Note: the PDK is modified. The flow below ran on IHP SG13G2 with a modified .lib file, in which the cells' delays, pin capacitances and power were randomly rescaled. The results are therefore not those of the original IHP SG13G2. The other PDK files (.lef, .gds, wire RC) are unchanged.

`src/rtl/mprj_io_ctrl_pkg.sv`:
```
// Shared constants and helpers for the user-project IO control block.
// Holds the pad count, register offsets, CTRL bit positions and the counter ceiling.
package mprj_io_ctrl_pkg;

  localparam int NUM_IO = 38;

  localparam logic [7:0] OFS_OUT_LO  = 8'h00;
  localparam logic [7:0] OFS_OUT_HI  = 8'h04;
  localparam logic [7:0] OFS_OEB_LO  = 8'h08;
  localparam logic [7:0] OFS_OEB_HI  = 8'h0C;
  localparam logic [7:0] OFS_IN_LO   = 8'h10;
  localparam logic [7:0] OFS_IN_HI   = 8'h14;
  localparam logic [7:0] OFS_EDGE_LO = 8'h18;
  localparam logic [7:0] OFS_EDGE_HI = 8'h1C;
  localparam logic [7:0] OFS_CNT     = 8'h20;
  localparam logic [7:0] OFS_CTRL    = 8'h24;

  localparam int CTRL_SEL_LSB = 0;
  localparam int CTRL_SEL_MSB = 5;
  localparam int SEL_W        = CTRL_SEL_MSB - CTRL_SEL_LSB + 1;
  localparam int CTRL_CNT_CLR = 8;

  localparam logic [31:0] CNT_MAX = 32'hFFFF_FFFF;

  // Expand the four Wishbone byte-lane enables into a 32-bit bit mask.
  function automatic logic [31:0] lane_mask(input logic [3:0] sel);
    return {{8{sel[3]}}, {8{sel[2]}}, {8{sel[1]}}, {8{sel[0]}}};
  endfunction

  function automatic logic [31:0] lane_merge(input logic [31:0] old_val,
                                             input logic [31:0] wdat,
                                             input logic [31:0] mask);
    return (old_val & ~mask) | (wdat & mask);
  endfunction

endpackage

```
`src/rtl/mprj_io_ctrl_io_sync_edge.sv`:
```
// Two-flop synchronizer for the asynchronous pad inputs, followed by a
// previous-value flop that yields a one-cycle rising-edge strobe per bit.
module io_sync_edge #(
  parameter int W = 38
) (
  input  logic         i_clk,
  input  logic         i_rst_n,
  input  logic [W-1:0] i_async,
  output logic [W-1:0] o_sync,
  output logic [W-1:0] o_rise
);

  logic [W-1:0] r_meta;
  logic [W-1:0] r_sync;
  logic [W-1:0] r_prev;

  always_ff @(posedge i_clk or negedge i_rst_n) begin
    if (!i_rst_n) begin
      r_meta <= '0;
      r_sync <= '0;
      r_prev <= '0;
    end else begin
      r_meta <= i_async;
      r_sync <= r_meta;
      r_prev <= r_sync;
    end
  end

  assign o_sync = r_sync;
  assign o_rise = r_sync & ~r_prev;

endmodule

```
`src/rtl/mprj_io_ctrl.sv`:
```
// Wishbone-mapped control of the user IO pads: output/enable registers,
// synchronized input view, sticky rising-edge flags and a selectable edge counter.
module mprj_io_ctrl #(
  parameter logic [31:0] BASE_ADR = 32'h3000_0000,
  parameter int          NUM_IO   = mprj_io_ctrl_pkg::NUM_IO
) (
  input  logic              wb_clk_i,
  input  logic              wb_rst_n_i,
  input  logic              wbs_stb_i,
  input  logic              wbs_cyc_i,
  input  logic              wbs_we_i,
  input  logic [3:0]        wbs_sel_i,
  input  logic [31:0]       wbs_adr_i,
  input  logic [31:0]       wbs_dat_i,
  output logic              wbs_ack_o,
  output logic [31:0]       wbs_dat_o,
  input  logic              io_active,
  input  logic [NUM_IO-1:0] io_in,
  output logic [NUM_IO-1:0] io_out,
  output logic [NUM_IO-1:0] io_oeb
);

  import mprj_io_ctrl_pkg::*;

  localparam int HI_W = NUM_IO - 32;

  logic              w_sel;
  logic              w_wr;
  logic              w_rd_lat;
  logic [7:0]        w_ofs;
  logic [31:0]       w_lmask;
  logic [31:0]       w_rdata;
  logic [NUM_IO-1:0] w_sync;
  logic [NUM_IO-1:0] w_rise;
  logic [NUM_IO-1:0] w_edge_clr;
  logic              w_cnt_rise;
  logic              w_cnt_clr;

  logic              r_ack;
  logic [31:0]       r_dat;
  logic [NUM_IO-1:0] r_out;
  logic [NUM_IO-1:0] r_oeb;
  logic [NUM_IO-1:0] r_edge;
  logic [31:0]       r_cnt;
  logic [SEL_W-1:0]  r_sel;

  io_sync_edge #(.W(NUM_IO)) u_sync_edge (
    .i_clk   (wb_clk_i),
    .i_rst_n (wb_rst_n_i),
    .i_async (io_in),
    .o_sync  (w_sync),
    .o_rise  (w_rise)
  );

  assign w_sel    = wbs_stb_i & wbs_cyc_i & (wbs_adr_i[31:8] == BASE_ADR[31:8]);
  assign w_ofs    = wbs_adr_i[7:0];
  assign w_lmask  = lane_mask(wbs_sel_i);
  // Writes land at the edge closing the ack cycle; read data is captured at the edge opening it.
  assign w_wr     = w_sel & r_ack & wbs_we_i;
  assign w_rd_lat = w_sel & ~r_ack & ~wbs_we_i;

  always_comb begin
    w_rdata = '0;
    case (w_ofs)
      OFS_OUT_LO:  w_rdata = r_out[31:0];
      OFS_OUT_HI:  w_rdata = 32'(r_out[NUM_IO-1:32]);
      OFS_OEB_LO:  w_rdata = r_oeb[31:0];
      OFS_OEB_HI:  w_rdata = 32'(r_oeb[NUM_IO-1:32]);
      OFS_IN_LO:   w_rdata = w_sync[31:0];
      OFS_IN_HI:   w_rdata = 32'(w_sync[NUM_IO-1:32]);
      OFS_EDGE_LO: w_rdata = r_edge[31:0];
      OFS_EDGE_HI: w_rdata = 32'(r_edge[NUM_IO-1:32]);
      OFS_CNT:     w_rdata = r_cnt;
      OFS_CTRL:    w_rdata = 32'(r_sel) << CTRL_SEL_LSB;
      default:     w_rdata = '0;
    endcase
  end

  always_ff @(posedge wb_clk_i or negedge wb_rst_n_i) begin
    if (!wb_rst_n_i) begin
      r_ack <= 1'b0;
      r_dat <= '0;
    end else begin
      r_ack <= w_sel & ~r_ack;
      r_dat <= w_rd_lat ? w_rdata : '0;
    end
  end

  assign wbs_ack_o = r_ack;
  assign wbs_dat_o = r_dat;

  always_ff @(posedge wb_clk_i or negedge wb_rst_n_i) begin
    if (!wb_rst_n_i) begin
      r_out <= '0;
      r_oeb <= '1;
      r_sel <= '0;
    end else if (w_wr) begin
      case (w_ofs)
        OFS_OUT_LO: r_out[31:0] <= lane_merge(r_out[31:0], wbs_dat_i, w_lmask);
        OFS_OUT_HI: r_out[NUM_IO-1:32] <= (r_out[NUM_IO-1:32] & ~w_lmask[HI_W-1:0]) |
                                          (wbs_dat_i[HI_W-1:0] & w_lmask[HI_W-1:0]);
        OFS_OEB_LO: r_oeb[31:0] <= lane_merge(r_oeb[31:0], wbs_dat_i, w_lmask);
        OFS_OEB_HI: r_oeb[NUM_IO-1:32] <= (r_oeb[NUM_IO-1:32] & ~w_lmask[HI_W-1:0]) |
                                          (wbs_dat_i[HI_W-1:0] & w_lmask[HI_W-1:0]);
        OFS_CTRL: begin
          if (wbs_sel_i[CTRL_SEL_LSB / 8]) r_sel <= wbs_dat_i[CTRL_SEL_MSB:CTRL_SEL_LSB];
        end
        default: ;
      endcase
    end
  end

  always_comb begin
    w_edge_clr = '0;
    if (w_wr && w_ofs == OFS_EDGE_LO) w_edge_clr[31:0] = wbs_dat_i & w_lmask;
    if (w_wr && w_ofs == OFS_EDGE_HI) w_edge_clr[NUM_IO-1:32] = wbs_dat_i[HI_W-1:0] & w_lmask[HI_W-1:0];
  end

  always_ff @(posedge wb_clk_i or negedge wb_rst_n_i) begin
    if (!wb_rst_n_i) begin
      r_edge <= '0;
    end else begin
      // A new edge outranks a simultaneous write-1-to-clear on the same bit.
      r_edge <= (r_edge & ~w_edge_clr) | w_rise;
    end
  end

  always_comb begin
    w_cnt_rise = 1'b0;
    if (int'(r_sel) < NUM_IO) w_cnt_rise = w_rise[r_sel];
  end

  assign w_cnt_clr = w_wr & (w_ofs == OFS_CTRL) & wbs_sel_i[CTRL_CNT_CLR / 8] &
                     wbs_dat_i[CTRL_CNT_CLR];

  always_ff @(posedge wb_clk_i or negedge wb_rst_n_i) begin
    if (!wb_rst_n_i) begin
      r_cnt <= '0;
    end else if (w_cnt_clr) begin
      r_cnt <= '0;
    end else if (w_cnt_rise && r_cnt != CNT_MAX) begin
      r_cnt <= r_cnt + 32'd1;
    end
  end

  // Global enable gates the pads combinationally; the registers keep their contents.
  assign io_out = io_active ? r_out : '0;
  assign io_oeb = io_active ? r_oeb : '1;

endmodule
```
`config.mk`:
```
export PLATFORM = ihp-sg13g2
export DESIGN_NAME = mprj_io_ctrl
export DESIGN_NICKNAME = d
export VERILOG_FILES = /design/src/rtl/mprj_io_ctrl_pkg.sv /design/src/rtl/mprj_io_ctrl_io_sync_edge.sv /design/src/rtl/mprj_io_ctrl.sv
export SDC_FILE = /design/constraint.sdc
export NUM_CORES = 1
export LEC_CHECK = 0
export ABC_AREA = 1
export BUFFER_PORTS_ARGS = -buffer_cell sg13g2_buf_2
export CORE_MARGIN = 17
export CORE_UTILIZATION = 50
export CTS_CLUSTER_DIAMETER = 60
export DETAILED_ROUTE_END_ITERATION = 16
export LIB_FILES = /design/modified/sg13g2_stdcell_typ_1p20V_25C.lib
export PLACE_DENSITY = 0.71
export REMOVE_ABC_BUFFERS = 1
export SLEW_MARGIN = 20
export SYNTH_ARGS = -nofsm -noshare
export SYNTH_HDL_FRONTEND = slang
export SYNTH_HIERARCHICAL = 1
export SYNTH_SLANG_ARGS = --single-unit
```
`constraint.sdc`:
```
create_clock -name wb_clk_i -period 5.5 [get_ports wb_clk_i]
set_clock_uncertainty 0.1 [all_clocks]
set_input_delay 0.825 -clock wb_clk_i [delete_from_list [all_inputs] [get_ports wb_clk_i]]
set_output_delay 0.825 -clock wb_clk_i [all_outputs]
set_load 0.02 [all_outputs]
```
`ihp-sg13g2_excerpts/config.mk`:
```
# From ihp-sg13g2/config.mk (excerpt)
# The design's config.mk overrides what is set with ?=.
export DONT_USE_CELLS += \
sg13g2_lgcp_1 \
sg13g2_sighold \
sg13g2_slgcp_1 \
sg13g2_dfrbp_2
export MIN_ROUTING_LAYER    ?= Metal2
export MAX_ROUTING_LAYER    ?= Metal5
```
`ihp-sg13g2_excerpts/tech.lef`:
```
# From ihp-sg13g2/lef/sg13g2_tech.lef (excerpt)
LAYER Metal2
  TYPE ROUTING ;
  DIRECTION VERTICAL ;
  PITCH 0.48 ;
  WIDTH 0.20 ;
END Metal2
LAYER Metal3
  TYPE ROUTING ;
  DIRECTION HORIZONTAL ;
  PITCH 0.42 ;
  WIDTH 0.20 ;
END Metal3
LAYER Metal4
  TYPE ROUTING ;
  DIRECTION VERTICAL ;
  PITCH 0.48 ;
  WIDTH 0.20 ;
END Metal4
LAYER Metal5
  TYPE ROUTING ;
  DIRECTION HORIZONTAL ;
  PITCH 0.42 ;
  WIDTH 0.20 ;
END Metal5
# From ihp-sg13g2/lef/sg13g2_stdcell.lef (excerpt)
SITE CoreSite
  CLASS CORE ;
  SIZE 0.48 BY 3.78 ;
END CoreSite
```
`ihp-sg13g2_excerpts/setRC.tcl`:
```
# From ihp-sg13g2/setRC.tcl (excerpt)
# kohm/um and pF/um, for estimates until the routed wires are extracted.
set_layer_rc -layer Metal2 -resistance 2.53519E-03 -capacitance 1.69121E-04
set_layer_rc -layer Metal3 -resistance 1.54329E-03 -capacitance 1.82832E-04
set_layer_rc -layer Metal4 -resistance 6.31424E-04 -capacitance 1.66454E-04
set_layer_rc -layer Metal5 -resistance 6.84051E-04 -capacitance 8.57431E-05
set_wire_rc -signal -resistance 2.07259E-03 -capacitance 1.73072E-04
set_wire_rc -clock -resistance 2.48603E-03 -capacitance 1.44812E-04
```
`ihp-sg13g2_excerpts/modified/cells.lib`:
```
/* Modified .lib (not the original IHP SG13G2 values) */
/* Excerpt of the modified library that the flow read. Cells: for some kinds of gate, the type with
   the most total area after synthesis of run 1. Some cells of the worst setup path after synthesis
   of run 1 are included. Some of that path's arcs have their delay table, with only the index
   points near the path's slews and loads. The other tables are samples, cut to their first index
   points. Everything else is left out. */
/* /design/modified/sg13g2_stdcell_typ_1p20V_25C.lib (modified) */
library (sg13g2_stdcell_typ_1p20V_25C) {
  delay_model : table_lookup;
  capacitive_load_unit (1,pf);
  leakage_power_unit : "1pW";
  time_unit : "1ns";
  voltage_unit : "1V";
  nom_voltage : 1.2;
  power_lut_template (POWER_7x7ds1) {
    variable_1 : input_transition_time;
    variable_2 : total_output_net_capacitance;
  }
  lu_table_template (TIMING_DELAY_7x7ds1) {
    variable_1 : input_net_transition;
    variable_2 : total_output_net_capacitance;
  }
  power_lut_template (passive_POWER_7x1ds1) {
    variable_1 : input_transition_time;
  }
  cell (sg13g2_a21oi_1) {
    area : 9.072;
    cell_leakage_power : 306.798;
    pin (Y) {
      direction : "output";
      function : "!((A1*A2)+B1)";
    }
    pin (A1) {
      direction : "input";
      capacitance : 0.0036167;
    }
    pin (A2) {
      direction : "input";
      capacitance : 0.00365939;
    }
    pin (B1) {
      direction : "input";
      capacitance : 0.00345395;
    }
  }
  cell (sg13g2_a21oi_2) {
    area : 14.5152;
    pin (Y) {
      direction : "output";
      function : "!((A1*A2)+B1)";
      timing () {
        related_pin : "A1";
        timing_sense : negative_unate;
        timing_type : combinational;
        cell_rise (TIMING_DELAY_7x7ds1) {
          index_1 ("0.0186, 0.0966");
          index_2 ("0.001, 0.0468");
          values ( \
            "0.0537884, 0.224935", \
            "0.0847954, 0.265725" \
          );
        }
      }
    }
    pin (A1) {
      direction : "input";
      capacitance : 0.00697565;
    }
    pin (A2) {
      direction : "input";
      capacitance : 0.00729634;
    }
    pin (B1) {
      direction : "input";
      capacitance : 0.00676813;
    }
  }
  cell (sg13g2_and2_1) {
    area : 9.072;
    cell_leakage_power : 195.406;
    pin (X) {
      direction : "output";
      function : "(A*B)";
    }
    pin (A) {
      direction : "input";
      capacitance : 0.00361044;
    }
    pin (B) {
      direction : "input";
      capacitance : 0.00360129;
    }
  }
  cell (sg13g2_and3_2) {
    area : 12.7008;
    pin (X) {
      direction : "output";
      function : "(A*B*C)";
      timing () {
        related_pin : "A";
        timing_sense : positive_unate;
        timing_type : combinational;
        cell_rise (TIMING_DELAY_7x7ds1) {
          index_1 ("0.0966, 0.174, 0.3294");
          index_2 ("0.001, 0.0468, 0.078");
          values ( \
            "0.167222, 0.268964, 0.320766", \
            "0.19853, 0.302053, 0.35401", \
            "0.246372, 0.354169, 0.406522" \
          );
        }
      }
    }
    pin (A) {
      direction : "input";
      capacitance : 0.00362733;
    }
    pin (B) {
      direction : "input";
      capacitance : 0.00358402;
    }
    pin (C) {
      direction : "input";
      capacitance : 0.00358953;
    }
  }
  cell (sg13g2_buf_1) {
    area : 7.2576;
    cell_leakage_power : 207.396;
    pin (X) {
      direction : "output";
      function : "A";
    }
    pin (A) {
      direction : "input";
      capacitance : 0.0028066;
    }
  }
  cell (sg13g2_buf_4) {
    area : 14.5152;
    pin (X) {
      direction : "output";
      function : "A";
      timing () {
        related_pin : "A";
        timing_sense : positive_unate;
        timing_type : combinational;
        cell_fall (TIMING_DELAY_7x7ds1) {
          index_1 ("0.0186, 0.0966, 0.174");
          index_2 ("0.001, 0.0936");
          values ( \
            "0.116147, 0.235562", \
            "0.185712, 0.307002", \
            "0.231617, 0.356787" \
          );
        }
      }
    }
    pin (A) {
      direction : "input";
      capacitance : 0.00459067;
    }
  }
  cell (sg13g2_dfrbpq_1) {
    area : 48.9888;
    cell_leakage_power : 1138.45;
    pin (Q) {
      direction : "output";
      function : "IQ";
      timing () {
        related_pin : "CLK";
        timing_sense : non_unate;
        timing_type : rising_edge;
        cell_rise (TIMING_DELAY_7x7ds1) {
          index_1 ("0.0186, 0.0966");
          index_2 ("0.001, 0.0234");
          values ( \
            "0.217274, 0.307963", \
            "0.269497, 0.360986" \
          );
        }
      }
    }
    pin (CLK) {
      direction : "input";
      capacitance : 0.00282507;
      internal_power () {
        rise_power (passive_POWER_7x1ds1) {
          index_1 ("0.0186, 0.0966");
          values ( \
            "0.0141399, 0.0136454" \
          );
        }
      }
    }
    pin (D) {
      direction : "input";
      capacitance : 0.00144801;
    }
    pin (RESET_B) {
      direction : "input";
      capacitance : 0.00518839;
    }
    ff (IQ,IQN) {
      clear : "RESET_B'";
      clocked_on : "CLK";
      next_state : "D";
    }
  }
  cell (sg13g2_inv_1) {
    area : 5.4432;
    cell_leakage_power : 87.5744;
    pin (Y) {
      direction : "output";
      function : "!(A)";
      timing () {
        related_pin : "A";
        timing_sense : negative_unate;
        timing_type : combinational;
        cell_rise (TIMING_DELAY_7x7ds1) {
          index_1 ("0.0186, 0.0966");
          index_2 ("0.001, 0.0234, 0.039");
          values ( \
            "0.0273511, 0.112913, 0.170422", \
            "0.0529784, 0.169414, 0.229215" \
          );
        }
      }
    }
    pin (A) {
      direction : "input";
      capacitance : 0.00384238;
    }
  }
  cell (sg13g2_mux2_1) {
    area : 18.144;
    cell_leakage_power : 674.969;
    pin (X) {
      direction : "output";
      function : "(!S*A0)+(S*A1)";
      timing () {
        related_pin : "A0";
        timing_sense : positive_unate;
        timing_type : combinational;
        cell_rise (TIMING_DELAY_7x7ds1) {
          index_1 ("0.0186, 0.0966, 0.174");
          index_2 ("0.001, 0.0234");
          values ( \
            "0.0832059, 0.157582", \
            "0.120608, 0.195335", \
            "0.14606, 0.221728" \
          );
        }
      }
    }
    pin (A0) {
      direction : "input";
      capacitance : 0.00372594;
    }
    pin (A1) {
      direction : "input";
      capacitance : 0.00386538;
    }
    pin (S) {
      direction : "input";
      capacitance : 0.00676742;
    }
  }
  cell (sg13g2_nand2_1) {
    area : 7.2576;
    cell_leakage_power : 112.119;
    pin (Y) {
      direction : "output";
      function : "!(A*B)";
      timing () {
        related_pin : "A";
        timing_sense : negative_unate;
        timing_type : combinational;
        cell_fall (TIMING_DELAY_7x7ds1) {
          index_1 ("0.0186, 0.0966, 0.174");
          index_2 ("0.001, 0.0234, 0.039");
          values ( \
            "0.0449225, 0.184972, 0.279946", \
            "0.0788675, 0.246743, 0.342964", \
            "0.0980013, 0.299785, 0.402583" \
          );
        }
      }
      internal_power () {
        related_pin : "B";
        rise_power (POWER_7x7ds1) {
          index_1 ("0.0186, 0.0966, 0.174");
          index_2 ("0.001, 0.0234");
          values ( \
            "0.00232096, 0.00249651", \
            "0.00213945, 0.00233454", \
            "0.00227787, 0.00226116" \
          );
        }
      }
    }
    pin (A) {
      direction : "input";
      capacitance : 0.00343426;
    }
    pin (B) {
      direction : "input";
      capacitance : 0.00354396;
    }
  }
  cell (sg13g2_nor2_1) {
    area : 7.2576;
    cell_leakage_power : 221.406;
    pin (Y) {
      direction : "output";
      function : "!(A+B)";
      timing () {
        related_pin : "A";
        timing_sense : negative_unate;
        timing_type : combinational;
        cell_rise (TIMING_DELAY_7x7ds1) {
          index_1 ("0.0186, 0.0966");
          index_2 ("0.001, 0.0234");
          values ( \
            "0.0780231, 0.321626", \
            "0.122036, 0.379514" \
          );
        }
      }
    }
    pin (A) {
      direction : "input";
      capacitance : 0.0040137;
    }
    pin (B) {
      direction : "input";
      capacitance : 0.00385316;
    }
  }
  cell (sg13g2_o21ai_1) {
    area : 9.072;
    cell_leakage_power : 273.542;
    pin (Y) {
      direction : "output";
      function : "!((A1+A2)*B1)";
      timing () {
        related_pin : "A1";
        timing_sense : negative_unate;
        timing_type : combinational;
        cell_rise (TIMING_DELAY_7x7ds1) {
          index_1 ("0.0186, 0.0966, 0.174");
          index_2 ("0.001, 0.0234");
          values ( \
            "0.112962, 0.37793", \
            "0.161139, 0.432694", \
            "0.192464, 0.479563" \
          );
        }
      }
      internal_power () {
        related_pin : "B1";
        rise_power (POWER_7x7ds1) {
          index_1 ("0.0186, 0.0966");
          index_2 ("0.001, 0.0234");
          values ( \
            "0.00208863, 0.002722", \
            "0.00189948, 0.00243091" \
          );
        }
      }
    }
    pin (A1) {
      direction : "input";
      capacitance : 0.00458531;
    }
    pin (A2) {
      direction : "input";
      capacitance : 0.00454322;
    }
    pin (B1) {
      direction : "input";
      capacitance : 0.0043651;
    }
  }
  cell (sg13g2_or4_1) {
    area : 14.5152;
    cell_leakage_power : 269.317;
    pin (X) {
      direction : "output";
      function : "(A+B+C+D)";
      timing () {
        related_pin : "D";
        timing_sense : positive_unate;
        timing_type : combinational;
        cell_fall (TIMING_DELAY_7x7ds1) {
          index_1 ("0.0186, 0.0966, 0.174, 0.3294, 0.6408");
          index_2 ("0.001, 0.0234, 0.039");
          values ( \
            "0.146346, 0.236537, 0.280108", \
            "0.173239, 0.263798, 0.306975", \
            "0.19817, 0.289144, 0.332638", \
            "0.237918, 0.330527, 0.374319", \
            "0.295859, 0.392882, 0.436997" \
          );
        }
      }
    }
    pin (A) {
      direction : "input";
      capacitance : 0.00344184;
    }
    pin (B) {
      direction : "input";
      capacitance : 0.00332121;
    }
    pin (C) {
      direction : "input";
      capacitance : 0.00327764;
    }
    pin (D) {
      direction : "input";
      capacitance : 0.00316845;
    }
  }
  cell (sg13g2_xnor2_1) {
    area : 14.5152;
    cell_leakage_power : 420.697;
    pin (Y) {
      direction : "output";
      function : "!(A^B)";
      timing () {
        related_pin : "A";
        timing_sense : non_unate;
        timing_type : combinational;
        cell_rise (TIMING_DELAY_7x7ds1) {
          index_1 ("0.0186, 0.0966, 0.174");
          index_2 ("0.001, 0.0234");
          values ( \
            "0.0543961, 0.186415", \
            "0.0819378, 0.218583", \
            "0.0990472, 0.246367" \
          );
        }
      }
    }
    pin (A) {
      direction : "input";
      capacitance : 0.00562179;
    }
    pin (B) {
      direction : "input";
      capacitance : 0.00508831;
    }
  }
}
```
Results with the modified .lib:
The excerpt's cells in the synthesized netlist of run 1
Instances and area: dfrbpq_1 (number 299, area of all instances 14647.7 µm²); nand2_1 (number 208, area of all instances 1509.6 µm²); o21ai_1 (number 99, area of all instances 898.1 µm²); and2_1 (number 89, area of all instances 807.4 µm²); a21oi_1 (number 78, area of all instances 707.6 µm²); inv_1 (number 110, area of all instances 598.8 µm²); buf_1 (number 63, area of all instances 457.2 µm²); mux2_1 (number 24, area of all instances 435.5 µm²); nor2_1 (number 56, area of all instances 406.4 µm²); or4_1 (number 8, area of all instances 116.1 µm²); xnor2_1 (number 8, area of all instances 116.1 µm²); buf_4 (number 4, area of all instances 58.1 µm²); a21oi_2 (number 1, area of all instances 14.5 µm²); and3_2 (number 1, area of all instances 12.7 µm²); types not in the excerpt (18) (number 267, area of all instances 2830.2 µm²); total (number 1315, area of all instances 23616.0 µm²).

Cell delays on the worst setup path before layout of run 1
No wires, ideal clock.

Path kind: register -> register. Clock arrival at the launching flip-flop: 0.0000 ns.

Arcs: dfrbpq_1 (pins CLK -> Q, transitions rise -> rise, slew at the input 0.0000 ns, fanout 5, load capacitance 0.0224 pF, arc delay 0.2911 ns); and3_2 (pins A -> X, transitions rise -> rise, slew at the input 0.1378 ns, fanout 1, load capacitance 0.0048 pF, arc delay 0.1924 ns); buf_4 (pins A -> X, transitions rise -> rise, slew at the input 0.0457 ns, fanout 5, load capacitance 0.0197 pF, arc delay 0.1874 ns); nand4_1 (pins A -> Y, transitions rise -> fall, slew at the input 0.0705 ns, fanout 3, load capacitance 0.0118 pF, arc delay 0.2438 ns); or4_1 (pins D -> X, transitions fall -> fall, slew at the input 0.2555 ns, fanout 4, load capacitance 0.0148 pF, arc delay 0.2758 ns); or4_1 (pins D -> X, transitions fall -> fall, slew at the input 0.0863 ns, fanout 1, load capacitance 0.0032 pF, arc delay 0.1785 ns); buf_2 (pins A -> X, transitions fall -> fall, slew at the input 0.0445 ns, fanout 5, load capacitance 0.0181 pF, arc delay 0.1790 ns); or4_1 (pins D -> X, transitions fall -> fall, slew at the input 0.0765 ns, fanout 4, load capacitance 0.0138 pF, arc delay 0.2179 ns); or4_1 (pins D -> X, transitions fall -> fall, slew at the input 0.0795 ns, fanout 1, load capacitance 0.0044 pF, arc delay 0.1811 ns); buf_4 (pins A -> X, transitions fall -> fall, slew at the input 0.0484 ns, fanout 5, load capacitance 0.0176 pF, arc delay 0.1644 ns); or4_1 (pins D -> X, transitions fall -> fall, slew at the input 0.0548 ns, fanout 1, load capacitance 0.0032 pF, arc delay 0.1677 ns); buf_2 (pins A -> X, transitions fall -> fall, slew at the input 0.0446 ns, fanout 5, load capacitance 0.0190 pF, arc delay 0.1813 ns); or4_1 (pins D -> X, transitions fall -> fall, slew at the input 0.0789 ns, fanout 4, load capacitance 0.0148 pF, arc delay 0.2229 ns); or4_1 (pins D -> X, transitions fall -> fall, slew at the input 0.0835 ns, fanout 3, load capacitance 0.0098 pF, arc delay 0.2042 ns); or4_1 (pins D -> X, transitions fall -> fall, slew at the input 0.0663 ns, fanout 1, load capacitance 0.0044 pF, arc delay 0.1765 ns); buf_4 (pins A -> X, transitions fall -> fall, slew at the input 0.0484 ns, fanout 4, load capacitance 0.0191 pF, arc delay 0.1663 ns); a21oi_2 (pins A1 -> Y, transitions fall -> rise, slew at the input 0.0568 ns, fanout 8, load capacitance 0.0352 pF, arc delay 0.2003 ns); buf_8 (pins A -> X, transitions rise -> rise, slew at the input 0.2348 ns, fanout 10, load capacitance 0.0644 pF, arc delay 0.2951 ns); nand2_1 (pins A -> Y, transitions rise -> fall, slew at the input 0.0990 ns, fanout 1, load capacitance 0.0034 pF, arc delay 0.0974 ns); nand2_1 (pins A -> Y, transitions fall -> rise, slew at the input 0.0695 ns, fanout 1, load capacitance 0.0014 pF, arc delay 0.0566 ns).

Data arrival time: 3.8794 ns. Data required time: 5.2156 ns. Setup slack: 1.3362 ns.

Results with the modified .lib:
==> impl_metrics.tcl, run 1 <==
set metrics [dict create \
    required_ps 5920 \
    antenna_found_initial 0 \
    synth.cell_area_mm2 0.0236 \
    holdPathStages 1 \
    path_cells "and3_2, nand4_1, or4_1, or4_1, or4_1, or4_1, or4_1, or4_1, or4_1, or4_1, nand2_2, buf_1, buf_1, nand2_1, a21oi_1" \
    critical_path_cell_count 15 \
    cp-end-kind "register" \
    dp_hpwl_mm 41.1 \
    synthTopCellsByArea "dfrbpq_1, nand2_1, o21ai_1" \
    overflow 0 \
    setup_viol 0 \
    n_fill_cell 2351 \
    drtPass1Iterations 5 \
    clk_pin_slew_worst_paths_ps 50 \
    drt-total-wl_mm 52.3 \
    power_density_mw_per_mm2 221 \
    worstPathMaxFanout 6 \
    root_buffer "buf_8" \
    max_clock_freq_mhz 225 \
    grt_first_pass_wirelength_mm 79.2 \
    ctsHtreeMaxLevel 3 \
    yosys_register_bits 299 \
    drive_above_1_share_pct 20.2 \
    numCtsBuffers 49 \
    hold_viol 0 \
    maxSlewHeadroom_pct 68.3 \
    synth.avg_cell_area_um2 18.0 \
    cts_resized 0 \
    leakage_nw 2450 \
    cts_sinks 299 \
    dp_slack_ps 943 \
    outcome "completed" \
    startpoint_type "register" \
    grt_start_max_net_pins 9 \
    tightest_slew_ps 795 \
    design.die.area_mm2 0.0632 \
    rsz0062_at_grt "false" \
    ant_nets 0 \
    dieHeight_um 251 \
    cpLargestDelayFamily "simple AND/OR/NAND/NOR gates" \
    yosys_warnings 4 \
    ctsHoldBuffers 0 \
    fin_ws_ps 1060 \
    tapCellCount 0 \
    reg2reg_depth 15 \
    vias 10500 \
    die_w_um 251 \
    fin_area_mm2 0.0282 \
    ys.flop_type "dfrbpq_1" \
    cts_tree "done" \
    final_util_pct 61.4 \
    portBuffers 220 \
    fin_crit_sh_pct 80.8 \
    crit_type "reg2reg" \
    io_pins 221 \
    synth_largest_area_cell "dfrbpq_1" \
    gr-usage-all-layers_pct 10.8 \
    core_mm2 0.0459 \
    min_path_type "in2reg" \
    avgRoutedWirePerCell_um 31.4 \
    slowest_stage "dfrbpq_1" \
    crit_top_cell "or4_1" \
    min_period_ps 4440 \
    grt_pass1_vias 11000 \
    place_area_mm2 0.0261 \
    clk_latency_ps 710 \
    synth_cell_types 32 \
    drt_iter0_drc 592 \
    irDropWorstVdd_mv 9.36 \
    gp_congestion 0.574 \
    start_util_pct 51.4 \
    yosysSeqAreaShare_pct 62.0 \
    path_buf_inv 2 \
    postSynthCellCount 1315 \
    slowest_delay_ps 370 \
    syn_to_final_growth_pct 19.4 \
    cts_setup_buffers 0 \
    insertedDiodeCount 0 \
    arrival_ps 4860 \
    rows 56 \
    cap_violations 0 \
    layout.nets 1766 \
    drc 0 \
    fanout_violations 0 \
    yosys.area.top_type_share_pct 62.0 \
    viasPerCell 6.32 \
    slew_viol_final 0 \
    cts_buffer_depth 3 \
]
report_power, final:
| group | internal (mW) | switching (mW) |
|---|---|---|
| sequential | 3.75 | 0.0483 |
| combinational | 0.0847 | 0.116 |
| clock | 1.56 | 0.677 |
| total | 5.39 | 0.842 |
Yosys cell counts (2+ instances only):
| cell | count |
|---|---|
| nor3_1 | 6 |
| or4_1 | 8 |
| buf_2 | 2 |
| nand2_2 | 11 |
| and2_1 | 89 |
| xnor2_1 | 8 |
| a22oi_1 | 54 |
| nor4_1 | 10 |
| buf_4 | 4 |
| nand3_1 | 35 |
| nand2b_1 | 16 |
| a21o_1 | 12 |
| o21ai_1 | 99 |
| a21oi_1 | 78 |
| nor2_1 | 56 |
| dfrbpq_1 | 299 |
| nand4_1 | 30 |
| nand2_1 | 208 |
| buf_1 | 63 |
| nand3b_1 | 4 |
| xor2_1 | 4 |
| a221oi_1 | 33 |
| nor2b_1 | 5 |
| or2_1 | 2 |
| and3_1 | 3 |
| mux2_1 | 24 |
| inv_2 | 38 |
| inv_1 | 110 |
state kept, by name, summed over array words and instances, names as in the netlist:
signal,count
wbs_ack_o,1
r_cnt,32
u_sync_edge/o_sync,38
r_out,38
u_sync_edge/r_meta,38
r_oeb,38
wbs_dat_o,32
u_sync_edge/r_prev,38
r_sel,6
r_edge,38
metal layers:
metal | vias to the layer above | wire length [µm] | share of wire, % | track usage (%)
Metal1 | 5344 | - | - | -
Metal3 | 293 | 23900 | 46 | 17.6
Metal5 | - | 23 | 0.044 | 0
Metal4 | 3 | 1980 | 3.8 | 0.391
Metal2 | 4866 | 26400 | 50 | 26.0
worst paths after layout:
| path | from | endpoint | slack [ps] |
|---|---|---|---|
| setup / recovery | r_cnt[0]$_DFFE_PN0P_ | r_cnt[1]$_DFFE_PN0P_ | 1060 |
| hold / removal | io_in[14] | u_sync_edge/r_meta[14]$_DFF_PN0_ | 160 |
| setup reg to reg | r_cnt[0]$_DFFE_PN0P_ | r_cnt[1]$_DFFE_PN0P_ | 1060 |
| hold reg to reg | u_sync_edge/r_meta[9]$_DFF_PN0_ | u_sync_edge/o_sync[9]$_DFF_PN0_ | 170 |
| max in group asynchronous | wb_rst_n_i | r_oeb[21]$_DFFE_PN1P_ | 2980 |
| min in group asynchronous | wb_rst_n_i | wbs_dat_o[5]$_DFF_PN0_ | 790 |
stage by stage:
stage | setup TNS [ps] | instances | hold WS, ps | total power [mW]
2_1_floorplan | -6620 | 1245 | 158 | 3.93
3_3_place_gp | 0 | 1603 | 159 | 4.05
3_5_place_dp | 0 | 1603 | 159 | 4.06
4_1_cts | 0 | 1663 | 122 | 6.25
5_1_grt | 0 | 1663 | 92.7 | 6.35
6_report | 0 | 1663 | 162 | 6.24
cells by family after synthesis:
| family | share of synthesized area [%] |
|---|---|
| compound gates | 12.0 |
| xor+xnor | 0.738 |
| buf+inv | 6.06 |
| flops | 62.0 |
| mux | 1.84 |
| simple gates | 17.3 |
layout make-up:
| type | count | area, µm² | area share [%] |
|---|---|---|---|
| clock buffers | 57 | 2110 | 7.49 |
| clock inverters | 3 | 21.8 | 0.0772 |
| repair buffers | 358 | 3010 | 10.7 |
| inverters | 148 | 875 | 3.10 |
| flip-flops and latches | 299 | 14600 | 51.9 |
| multi-input cells | 798 | 7540 | 26.7 |
layout by cell type (no fill, tap or decap), types with 30 or more instances in the layout:
cell and instances:
nand2_1 208, and2_1 89, buf_16 40, buf_2 229, nor2_1 56, nand4_1 30
nand3_1 35, dfrbpq_1 299, inv_1 110, a21oi_1 78, o21ai_1 99, a22oi_1 54
buf_1 133, inv_2 41, a221oi_1 33
worst register-to-register path: cells and delay by family, from the launching register on:
family / cells / stage delay [ps]
buffers and inverters: 2 / 740
DFF: 1 / 370
and+or+nand+nor: 12 / 2910
AOI/OAI and AO/OA: 1 / 120
No activity file was read; power rests on OpenSTA's default activity.
==> run 2: changes to the inputs <==
- clock period: 5.5 -> 4.5 ns (I/O delays scaled with it)
Results with the modified .lib:
==> run 2 against run 1 <==
  * Critical path type unchanged
  * Combinational power rose by 36%
  * Sequential share of layout area is 1.3 points lower
  * Highest routed layer unchanged
  * Non-clock buffer count rose by 55
  * Die area stayed put
==> impl_metrics.tcl, run 2 (synthesized netlist as in run 1, its figures left out) <==
set metrics [dict create \
    outcome "completed" \
    numCtsBuffers 48 \
    maxSlewHeadroom_pct 68.3 \
    drt_iter0_drc 686 \
    core_mm2 0.0459 \
    fin_area_mm2 0.0290 \
    slew_viol_final 0 \
    design.die.area_mm2 0.0632 \
    fin_ws_ps 362 \
    max_clock_freq_mhz 242 \
    vias 10700 \
    cts_buffer_depth 3 \
    syn_to_final_growth_pct 22.6 \
    final_util_pct 63.0 \
    timing.hold.ws_ps 57.2 \
    grt_start_max_net_pins 9 \
    min_period_ps 4140 \
    startpoint_type "register" \
    required_ps 4930 \
    tapCellCount 0 \
    drive_above_1_share_pct 20.2 \
    root_buffer "buf_8" \
    layout.nets 1820 \
    overflow 0 \
    min_path_type "in2reg" \
    crit_type "reg2reg" \
    fin_crit_sh_pct 91.9 \
    layout_commonest_cell "dfrbpq_1" \
    grt_pass1_vias 11100 \
    final_cell_mix "dfrbpq_1, buf_2, nand2_1, buf_1, inv_1" \
    drt-total-wl_mm 52.8 \
    clk_pin_slew_worst_paths_ps 60 \
    setup_viol 0 \
    place_inst 1619 \
    leakage_nw 2410 \
    drc 0 \
    worstPathMaxFanout 8 \
    hold_viol 0 \
    place_area_mm2 0.0262 \
    arrival_ps 4570 \
    cap_violations 0 \
    grt_first_pass_wirelength_mm 80.0 \
    gr-usage-all-layers_pct 10.8 \
    cts_sinks 299 \
    ctsHtreeMaxLevel 3 \
    io_pins 221 \
    tns_ps 0 \
    gp_congestion 0.587 \
    dp_slack_ps 276 \
    drtPass1Iterations 4 \
    start_util_pct 51.4 \
    rows 56 \
    power_density_mw_per_mm2 263 \
    portBuffers 220 \
    instances_no_fill 1711 \
    irDropWorstVdd_mv 6.31 \
    total_power_mw 7.63 \
    cts_tree "done" \
    ant_nets 0 \
    fanout_violations 0 \
    insertedDiodeCount 0 \
    antenna_found_initial 0 \
    dp_hpwl_mm 41.4 \
    rsz0062_at_grt "false" \
    cp-end-kind "register" \
    viasPerCell 6.25 \
    dieHeight_um 251 \
    avgRoutedWirePerCell_um 30.9 \
    clk_latency_ps 710 \
    tightest_slew_ps 796 \
    die_w_um 251 \
]
-- run 2: worst max-delay path, stage by stage (launching register included) --
cell	delay [ps]
dfrbpq_1	360
and3_2	260
nand4_1	260
or4_1	290
or4_1	260
or4_1	240
or4_1	260
or4_1	280
or4_1	250
or4_1	220
or4_1	280
nand2_2	210
nand2_2	140
buf_1	330
nand2_1	130
nand2_1	90
-- run 2: area by class of cell --
cell class | count | area, µm²
Multi-Input combinational cell | 798 | 7540
Clock buffer | 52 | 2070
Inverter | 148 | 875
Timing Repair Buffer | 413 | 3810
Clock inverter | 1 | 10.9
Sequential cell | 299 | 14600
Fill cell | 2235 | 17000
-- run 2: worst paths after layout --
kind / depth (start not counted) / endpoint / slack (ps) / startpoint
hold reg to reg: 0 / u_sync_edge/o_sync[32]$_DFF_PN0_ / 170 / u_sync_edge/r_meta[32]$_DFF_PN0_
setup / recovery: 15 / r_cnt[14]$_DFFE_PN0P_ / 360 / r_cnt[0]$_DFFE_PN0P_
hold / removal: 1 / u_sync_edge/r_meta[25]$_DFF_PN0_ / 60 / io_in[25]
max in group asynchronous: 4 / r_cnt[6]$_DFFE_PN0P_ / 2360 / wb_rst_n_i
setup reg to reg: 15 / r_cnt[14]$_DFFE_PN0P_ / 360 / r_cnt[0]$_DFFE_PN0P_
min in group asynchronous: 1 / u_sync_edge/r_meta[33]$_DFF_PN0_ / 460 / wb_rst_n_i
-- run 2: layer usage --
metal / up-vias / wire length, µm / track usage, %
Metal3: 265 / 23800 / 17.4
Metal1: 5435 / - / -
Metal5: - / 55 / 0
Metal2: 4982 / 27300 / 26.8
Metal4: 8 / 1680 / 0.0755
-- run 2: repair_timing --
action | 4_1_cts | 5_1_grt
setup endpoints to repair | 0 | 13
setup buffers | 0 | 2
gates resized for setup | 0 | 2
endpoints found under the hold margin | 35 | 2
hold buffers | 35 | 2
-- run 2: power by group --
part / switching (mW) / internal, mW / total (mW)
Sequential: 0.0603 / 4.58 / 4.64
Clock: 0.825 / 1.88 / 2.71
Combinational: 0.145 / 0.127 / 0.273
Total: 1.03 / 6.59 / 7.63
==> run 3: changes to the inputs <==
- ABC_AREA: 1 -> not set
Results with the modified .lib:
==> run 3 against run 2 <==
  * Combinational power up 8.8%
  * Final area down 1.3%
  * Worst setup slack better by 500 ps
  * Sequential power about the same
  * Sequential share of layout area up 0.64 points
  * Flip-flop and latch count unchanged
==> impl_metrics.tcl, run 3 <==
set metrics [dict create \
    cap_violations 0 \
    rsz0062_at_grt "false" \
    die_w_um 251 \
    grt_pass1_vias 10300 \
    min_from "u_sync_edge/r_meta[19]$_DFF_PN0_" \
    synthSimpleGateAreaFrac_pct 17.9 \
    timing.rr.start "r_sel[0]$_DFFE_PN0P_" \
    final_cell_mix "dfrbpq_1, buf_2, nand2_1, buf_1, mux2_1" \
    startpoint_type "register" \
    gp_congestion 0.594 \
    cts_tree "done" \
    synthTopCellsByArea "dfrbpq_1, mux2_1, nand2_1" \
    synth_most_common_cell "dfrbpq_1" \
    synth.avg_cell_area_um2 20.7 \
    max_clock_freq_mhz 275 \
    grt_first_pass_wirelength_mm 76.0 \
    slew_viol_final 0 \
    place_area_mm2 0.0259 \
    layout_commonest_cell "dfrbpq_1" \
    setup_viol 0 \
    yosysSeqAreaShare_pct 62.0 \
    cp-end-kind "register" \
    antenna_found_initial 0 \
    dp_hpwl_mm 39.3 \
    drt_iter0_drc 592 \
    clk_latency_ps 710 \
    fin_area_mm2 0.0286 \
    root_buffer "buf_8" \
    postSynthCellCount 1141 \
    required_ps 4910 \
    critPathLaunch "r_sel[0]$_DFFE_PN0P_" \
    ant_nets 0 \
    grt_start_max_net_pins 9 \
    overflow 0 \
    numCtsBuffers 48 \
    vias 9795 \
    fanout_violations 0 \
    drt-total-wl_mm 50.8 \
    gr-usage-all-layers_pct 10.4 \
    clk_pin_slew_worst_paths_ps 50 \
    min_period_ps 3640 \
    drtPass1Iterations 5 \
    synth_common_cells "dfrbpq_1, nand2_1, mux2_1, and2_1, o21ai_1" \
    tapCellCount 0 \
    avgRoutedWirePerCell_um 33.7 \
    dieHeight_um 251 \
    syn_to_final_growth_pct 20.9 \
    start_util_pct 50.6 \
    yosys.area.top_type_share_pct 62.0 \
    design.die.area_mm2 0.0632 \
    multiInputGateArea_mm2 0.00809 \
    synth_cell_types 34 \
    insertedDiodeCount 0 \
    synth_largest_area_cell "dfrbpq_1" \
    ctsHtreeMaxLevel 3 \
    portBuffers 220 \
    tightest_slew_ps 857 \
    synth.cell_area_mm2 0.0236 \
    cts_buffer_depth 3 \
    core_mm2 0.0467 \
    leakage_nw 2590 \
    irDropWorstVdd_mv 4.07 \
    layout.nets 1616 \
    io_pins 221 \
    crit_type "reg2reg" \
    outcome "completed" \
    ff_latch_area_mm2 0.0146 \
    hold_viol 0 \
    drc 0 \
    n_fill_cell 2297 \
    yosys_warnings 4 \
    synthMuxAreaShare_pct 6.55 \
    worstPathMaxFanout 8 \
    rows 57 \
    synthXorXnorAreaFrac_pct 0.0614 \
    tns_ps 0 \
    synth_compound_area_share_pct 9.66 \
    yosys_register_bits 299 \
    total_power_mw 7.68 \
    ys.flop_type "dfrbpq_1" \
    cts_sinks 299 \
    fin_crit_sh_pct 80.8 \
    arrival_ps 4050 \
    power_density_mw_per_mm2 268 \
    synth_comb_area_leader "simple AND/OR/NAND/NOR gates" \
    min_path_type "reg2reg" \
    maxSlewHeadroom_pct 65.8 \
    drive_above_1_share_pct 22.6 \
    cts_resized 0 \
    viasPerCell 6.49 \
]
run 3: through the flow:
step | std cells | hold slack [ps] | setup slack [ps] | util (%)
floorplan | 1058 | 158 | 544 | -
global placement | 1416 | 158 | 655 | 55.3
detailed placement | 1416 | 159 | 461 | 55.3
CTS | 1507 | 2.50 | 885 | 61.1
global route | 1509 | 125 | 643 | 61.2
finish | 1509 | 176 | 864 | 61.2
run 3: kinds of logic after synthesis:
logic type                count (synthesis)
and+or+nand+nor                         451
DFF                                     299
AOI/OAI and AO/OA                       208
buffers and inverters                   101
muxes                                    81
xor gates and xnor gates                  1
run 3: final cells by class:
cell class	count	area share (%)
Sequential cell	299	51.2
Multi-Input combinational cell	741	28.3
Timing Repair Buffer	396	12.8
Clock buffer	54	7.29
Inverter	18	0.343
Clock inverter	1	0.0381
run 3: worst max-delay path: stages (launching register included):
cell and delay, ps:
dfrbpq_1 270, buf_2 400, buf_1 380, mux4_1 310, mux2_1 140, and2_1 100
or4_1 260, nor2_1 260, buf_1 400, buf_1 450, o21ai_1 230, a21oi_1 130
run 3: routing by layer:
metal	wire, µm	vias to the layer above	global-route usage (%)	share of wire, %
Metal5	0	-	0	0
Metal4	1990	0	0.406	3.9
Metal1	-	4988	-	-
Metal3	22900	267	16.9	45
Metal2	26000	4540	25.3	51
run 3: path summary, 6_finish.rpt:
kind	endpoint	slack [ps]	cells past startpoint
max	r_cnt[14]$_DFFE_PN0P_	860	11
max reg2reg	r_cnt[14]$_DFFE_PN0P_	860	11
max in group asynchronous	r_out[31]$_DFFE_PN0P_	2310	4
min in group asynchronous	r_out[15]$_DFFE_PN0P_	470	1
min	u_sync_edge/o_sync[19]$_DFF_PN0_	180	0
min reg2reg	u_sync_edge/o_sync[19]$_DFF_PN0_	180	0
run 3: repair_timing:
item	in CTS	in global routing
hold endpoints to repair	36	2
setup buffers	0	0
setup endpoints to repair	0	0
hold buffers	36	2
run 3: power breakdown:
part,internal (mW),switching [mW]
sequential,4.59,0.0730
clock,1.89,0.827
combinational,0.154,0.142
